==> src/rtl/lfsr_rand.sv <==
// Fibonacci LFSR random source with a rejection-sampling range generator.
// A req yields one uniform value in [0, range_max_i], delivered with a one-cycle ack_o.
module lfsr_rand #(
    parameter int            N         = 8,
    parameter logic [N-1:0]  TAPS      = 8'hB8,
    parameter logic [N-1:0]  SEED      = '0,
    parameter int            MAX_TRIES = 16
) (
    input  logic         clk_i,
    input  logic         reset_i,
    input  logic         en_i,
    input  logic         load_i,
    input  logic [N-1:0] seed_i,
    input  logic         req_i,
    input  logic [N-1:0] range_max_i,
    output logic         ack_o,
    output logic [N-1:0] value_o,
    output logic         busy_o,
    output logic [N-1:0] state_o
);
    localparam int            TW        = $clog2(MAX_TRIES) + 1;
    localparam logic [TW-1:0] LAST_TRY  = TW'(MAX_TRIES - 1);
    // XNOR feedback locks up on all-ones, so that value is never allowed in.
    localparam logic [N-1:0]  SEED_SAFE = (SEED == '1) ? '0 : SEED;

    typedef enum logic [1:0] {IDLE, DRAW, DONE} fsm_t;

    fsm_t          fsm_q;
    logic [N-1:0]  ps_q, ps_d;
    logic [N-1:0]  lim_q, mask, cand, value_q;
    logic [TW-1:0] tries_q;
    logic          ack_q, busy_q, fb;

    assign fb = ~^(ps_q & TAPS);

    always_comb begin
        ps_d = ps_q;
        if (load_i)
            ps_d = (seed_i == '1) ? '0 : seed_i;
        else if (en_i || fsm_q == DRAW)
            ps_d = {ps_q[N-2:0], fb};
    end

    // Smearing lim rightward gives the smallest 2^k-1 covering it.
    always_comb begin
        mask = lim_q;
        for (int i = 1; i < N; i++)
            mask = mask | (lim_q >> i);
    end

    assign cand = ps_q & mask;

    always_ff @(posedge clk_i) begin
        if (reset_i) ps_q <= SEED_SAFE;
        else         ps_q <= ps_d;
    end

    always_ff @(posedge clk_i) begin
        if (reset_i) begin
            fsm_q   <= IDLE;
            lim_q   <= '0;
            tries_q <= '0;
            value_q <= '0;
            ack_q   <= 1'b0;
            busy_q  <= 1'b0;
        end else begin
            ack_q <= 1'b0;
            case (fsm_q)
                IDLE: if (req_i) begin
                    lim_q   <= range_max_i;
                    tries_q <= '0;
                    busy_q  <= 1'b1;
                    fsm_q   <= DRAW;
                end
                DRAW: begin
                    if (cand <= lim_q) begin
                        value_q <= cand;
                        ack_q   <= 1'b1;
                        fsm_q   <= DONE;
                    end else if (tries_q == LAST_TRY) begin
                        // cand > lim fills lim's top bit, so cand>>1 stays below lim.
                        value_q <= cand >> 1;
                        ack_q   <= 1'b1;
                        fsm_q   <= DONE;
                    end else begin
                        tries_q <= tries_q + 1'b1;
                    end
                end
                DONE: begin
                    busy_q <= 1'b0;
                    fsm_q  <= IDLE;
                end
                default: fsm_q <= IDLE;
            endcase
        end
    end

    assign ack_o   = ack_q;
    assign value_o = value_q;
    assign busy_o  = busy_q;
    assign state_o = ps_q;
endmodule

==> config.mk <==
export PLATFORM = ihp-sg13g2
export DESIGN_NAME = lfsr_rand
export DESIGN_NICKNAME = d
export VERILOG_FILES = /design/src/rtl/lfsr_rand.sv
export SDC_FILE = /design/constraint.sdc
export NUM_CORES = 1
export LEC_CHECK = 0
export ABC_CLOCK_PERIOD_IN_PS = 4300
export BUFFER_PORTS_ARGS = -buffer_cell sg13g2_buf_4
export CAP_MARGIN = 20
export CORE_MARGIN = 22
export CORE_UTILIZATION = 25
export CTS_BUF_LIST = sg13g2_buf_16
export DETAILED_ROUTE_END_ITERATION = 10
export PLACE_DENSITY = 0.54
export SYNTH_ARGS = -nofsm -noshare
export SYNTH_HDL_FRONTEND = slang
export SYNTH_SLANG_ARGS = --single-unit
==> constraint.sdc <==
create_clock -name clk_i -period 4.3 [get_ports clk_i]
set_clock_uncertainty 0.15 [all_clocks]
set_input_delay 0.86 -clock clk_i [delete_from_list [all_inputs] [get_ports clk_i]]
set_output_delay 0.86 -clock clk_i [all_outputs]
set_load 0.05 [all_outputs]
# Word-level counts from Yosys, hierarchy flattened
# Cells that the tools add are included.
# op_classes
addsub	1
n_lt_le_gt_ge	1
n_eq_ne	8
mux	17
bitwise	9
n_reduce_logical	13
# ops
cell	n
$mux W8	5
$mux W5	3
$pmux W5 S2	1
$and A8 B8 Y8	1
$eq A8 B8 Y1 const B	1
$le A8 B8 Y1	1
$or A8 B1 Y8	1
$or A8 B2 Y8	1
$or A8 B3 Y8	1
$or A8 B4 Y8	1
$or A8 B5 Y8	1
$or A8 B6 Y8	1
$or A8 B7 Y8	1
$reduce_and A2 Y1	4
$reduce_bool A2 Y1	4
$reduce_xnor A8 Y1	1
$mux W2	3
$ne A2 B2 Y1 const B	3
$add A5 B1 Y5 const B	1
$eq A5 B4 Y1 const B	1
$pmux W2 S2	1
$reduce_and A4 Y1	1
$mux W1	3
$ne A3 B1 Y1 const B	1
other kinds (7)	7
# word_totals
reg_bits	33
in_bits	21
output_inout_bits	18
elab_cells	56

# Depth between registers and ports, before layout
# logic_depth
ltp_word	11
ltp_mapped	9
depth_no_buf	7

# Least setup slack after synthesis
# OpenSTA, ideal clock, no wires.
# synth_timing
path_kind	input port to flip-flop
from	input req_i
to	register tries_q[0]
setup_ns	0.126
arrival_ns	1.479
required_time_ns	4.024
slack_ns	2.544
path_stages	5
n_path_buf	0
path_cell_list	nor2b_1 -> nand2b_1 -> o21ai_1 -> nand3_1 -> a21oi_1
# synth_via
elab_chain_cells	2
# synth_lines
element	line	text
start: declaration	14	input logic req_i,
$ne A2 B2 Y1 (no line)	--	
$reduce_and A4 Y1 (no line)	--	
end signal: assignment	86	tries_q <= tries_q + 1'b1;
end: declaration	31	logic [TW-1:0] tries_q;
# No other way between the ends.
# A chain may end at the register's enable or synchronous reset.

# Worst setup path after layout
# layout_timing
from	register lim_q[5]
to	register value_q[2] (netlist: value_o[2])
# layout_via
elab_chain_cells	11
word_cells_on_any_way	13
classes_between	order compare: 1; mux: 2; bitwise: 8; reduce/logical: 2
# layout_lines
element	line	text
start: declaration	30	logic [N-1:0] lim_q, mask, cand, value_q;
start signal: assignment	70	lim_q <= range_max_i;
$or A8 B7 Y8	48	mask = mask | (lim_q >> i);
$or A8 B6 Y8	48	
$or A8 B5 Y8	48	
$or A8 B4 Y8	48	
$or A8 B3 Y8	48	
$or A8 B2 Y8	48	
$or A8 B1 Y8	48	
$and A8 B8 Y8	51	assign cand = ps_q & mask;
$le A8 B8 Y1	76	if (cand <= lim_q) begin
$reduce_bool A2 Y1 (no line)	--	
$reduce_and A2 Y1 (no line)	--	
end signal: assignment	77	value_q <= cand;
end signal: assignment	82	value_q <= cand >> 1;
end: declaration	30	
# Parallel ways exist; a longest one is shown, timed or not. The select of a mux whose other input is x is not followed.

==> results.toml <==
[placement]
pre_cts_ws_ns = 2.392
dpl.cell_count = 309
hpwlAfterDp_um = 5837
numPortBuffers = 38
place.gp.congestion = 0.4888

[route]
detailedRoute.firstPassIterationCount = 4
routed_wl_um = 7425
number_of_routed_nets_with_antenna_violations = 0
route.vias.total = 1822
drcViolationCount = 0
routedWlPerCell_um = 22.85
starting_drt_drc_count = 78
route.detailed.vias_per_inst = 5.606

[floorplanning]
fp.dieArea_um2 = 26160
taps = 0
floorplan.initialDensity = 0.2599
placementRows = 30
core_um2 = 13340
io_pins = 39
fp.dieW_um = 161.7
die_height_um = 161.7

[clock_network]
clock_latency_ns = 0.16
root_buffer = "buf_16"
ctsHoldBuffers = 0
clk_path_buf_depth = 2
cts_buffers = 9
h_tree_level_count = 3
cts.repair_timing.setup_buffer_count = 0
clk_pin_slew_ns = 0.02
tritoncts = "done"
cts_resized = 0
cts_sinks = 33

[yosys]
post_synthesis_cells = 236
synthDominantCellAreaShare = 0.4665
synth_seq_cells = 33
netlist_area_um2 = 3466
synthXorXnorAreaFrac = 0.01257
synthDominantAreaCellType = "dfrbpq_1"
biggest_area_contributors_in_the_synthesized_netlist = "dfrbpq_1 47%, o21ai_1 7.9%, nand2_1 7.1%"
synth_compound_gate_area_share = 0.1884
synthDistinctLibCells = 27
seq_area_frac_synth = 0.4665
post_synth.cell_area_avg_um2 = 14.68
ys_warn_count = 1
yosys-mux-area-fraction = 0.005236
simple_logic_cell_fraction_of_the_synthesized_area = 0.2786
dominant_combinational_cell_family_by_area_after_synthesis = "simple AND/OR/NAND/NOR gates"

[critical_path]
timing.critical_path.required_ns = 4.17
critical_path_peak_fanout = 7
timing.rr.end = "value_o[2]"
worstSetupStartpointType = "register"
crit_type = "register to register"
r2r_cells = 7
ff2ff_setup_slack_ns = 2.38
arrival_ns = 1.79
rr_startpoint = "lim_q[5]"
crit_path_end_kind = "register"

[run_status]
run_status = "finished, final reports clean"

[timing]
maxClockFrequency_ghz = 0.5202
final.min_clock_period_ns = 1.922
rsz_0062_raised_after_global_routing = "no"
timing.slew.headroom = 0.8410
maxSlewViolCount = 0
min_period_over_period = 0.4471
finalSetupViolCount = 0
timing_worst_slew_pin_value_ns = 0.3987
fanout_violations = 0
fin_ws_ns = 2.378
hold_violations = 0
fin_tns_setup_ns = 0

[worst_hold_path]
startpoint_of_the_tightest_hold_check_path = "tries_q[2]"
worst_hold_path.num_cells = 2
timing.hold.worst.class = "register to register"
whs_endpoint = "tries_q[2]"

[final_layout]
layout.area.seq_um2 = 1617
final_cells = 325
post_route_cells_drive_above_1_share = 0.1538
multi_input_combinational_cell_area_um2 = 1680
final.fill_count = 889
syn2layout_area_growth_pct = 35.44
mostFrequentLayoutCell = "buf_4"
antenna-diode-count = 0
utilization_after_layout = 0.3520
top_library_cells_by_usage_in_the_layout_fill_and_taps_aside = "38 x buf_4, 34 x nand2_1, 33 x dfrbpq_1, 33 x tiehi, 30 x o21ai_1"
layout.nets = 341

[global_route]
grt_pass1_wl_um = 11820
gr-usage-metal3 = 0.06718
grt-ovfl-total = 0
grt_use_metal4 = 0
track_usage = 0.04092
antenna_violations_before_repair = 0
global_route.peak_usage_layer = "Metal2"
number_of_global_route_vias_before_repair = 1921
grt_util_metal2 = 0.1003
grt_start_max_net_pins = 9

[power_and_ir_drop]
cellPowerDensity_nw_per_um2 = 220.7
leakagePower_uw = 0.5634
vdd_ir_drop_max_mv = 3.249

[run]
timing.max_cap.violations = 0
==> final cells by class <==
class | count | share of cell area
multi-input combinational | 180 | 0.3579
clock buffer | 9 | 0.08697
timing repair buffer | 51 | 0.1376
inverter | 12 | 0.01392
tie | 33 | 0.05102
sequential | 33 | 0.3444
clock inverter | 7 | 0.008118
==> registers in the layout, summed over array words and instances, names as in the netlist <==
signal	count
state_o	8
ack_o	1
tries_q	5
fsm_q	2
busy_o	1
lim_q	8
value_o	8
==> synthesized netlist by cell type <==
cell and n:
nor2b_1 12, nand3b_1 3, nor4_2 1, dfrbpq_1 33, or3_2 1, nand4_1 4, xnor2_1 3, or3_1 2
mux2_1 1, buf_8 1, nor3_1 7, or2_1 2, a21oi_2 1, tiehi 1, nand2b_1 10, buf_4 1
nand2_1 34, nor2_1 20, and2_1 5, a221oi_1 9, a22oi_1 10, inv_1 12, o21ai_1 30, and3_1 1
a21oi_1 14, buf_1 8, nand3_1 10
==> metal layers <==
metal	wire length [µm]	vias up
Metal5	0	-
Metal4	115	0
Metal3	3433	16
Metal2	3876	815
Metal1	-	991
==> stage by stage <==
stage | area, µm² | total power [µW] | hold WS, ns
finish | 4694 | 1036 | 0.1392
floorplan | 3698 | 563.1 | 0.1145
global placement | 4248 | 613.8 | 0.1346
detailed placement | 4248 | 614.5 | 0.1314
global route | 4694 | 1075 | 0.1543
CTS | 4694 | 1045 | 0.1375
==> how the worst max path moves through the flow <==
stage / slack [ns] / end / startpoint / cells after the start
final: 2.38 / value_o[2] / lim_q[5] / 7
after global routing: 2.20 / value_o[2] / lim_q[5] / 7
after CTS: 2.38 / value_o[2] / lim_q[5] / 7
after detailed placement: 2.39 / value_o[2] / lim_q[5] / 7
after global placement: 2.43 / lim_q[5] / req_i / 5
after floorplan: 2.54 / tries_q[0] / req_i / 5
==> critical path, cell delays in order (launching register included) <==
cell and delay, ns:
dfrbpq_1 0.22, nor4_2 0.19, nand3b_1 0.17, and3_1 0.13, a221oi_1 0.31, nor2b_1 0.22, nor2_1 0.24, a221oi_1 0.13
==> where the power goes <==
| group | internal (µW) | switching (µW) | total, µW |
|---|---|---|---|
| registers | 446 | 17.1 | 463 |
| clock network | 308 | 116 | 425 |
| logic | 59.9 | 87.7 | 148 |
| total | 814 | 221 | 1040 |
==> logic make-up after synthesis <==
logic type,count (synthesis)
xor gates and xnor gates,3
muxes,1
buffers and inverters,22
and+or+nand+nor,112
AOI/OAI and AO/OA,64
other,1
DFF,33
Power figures use the tool's default switching activity.
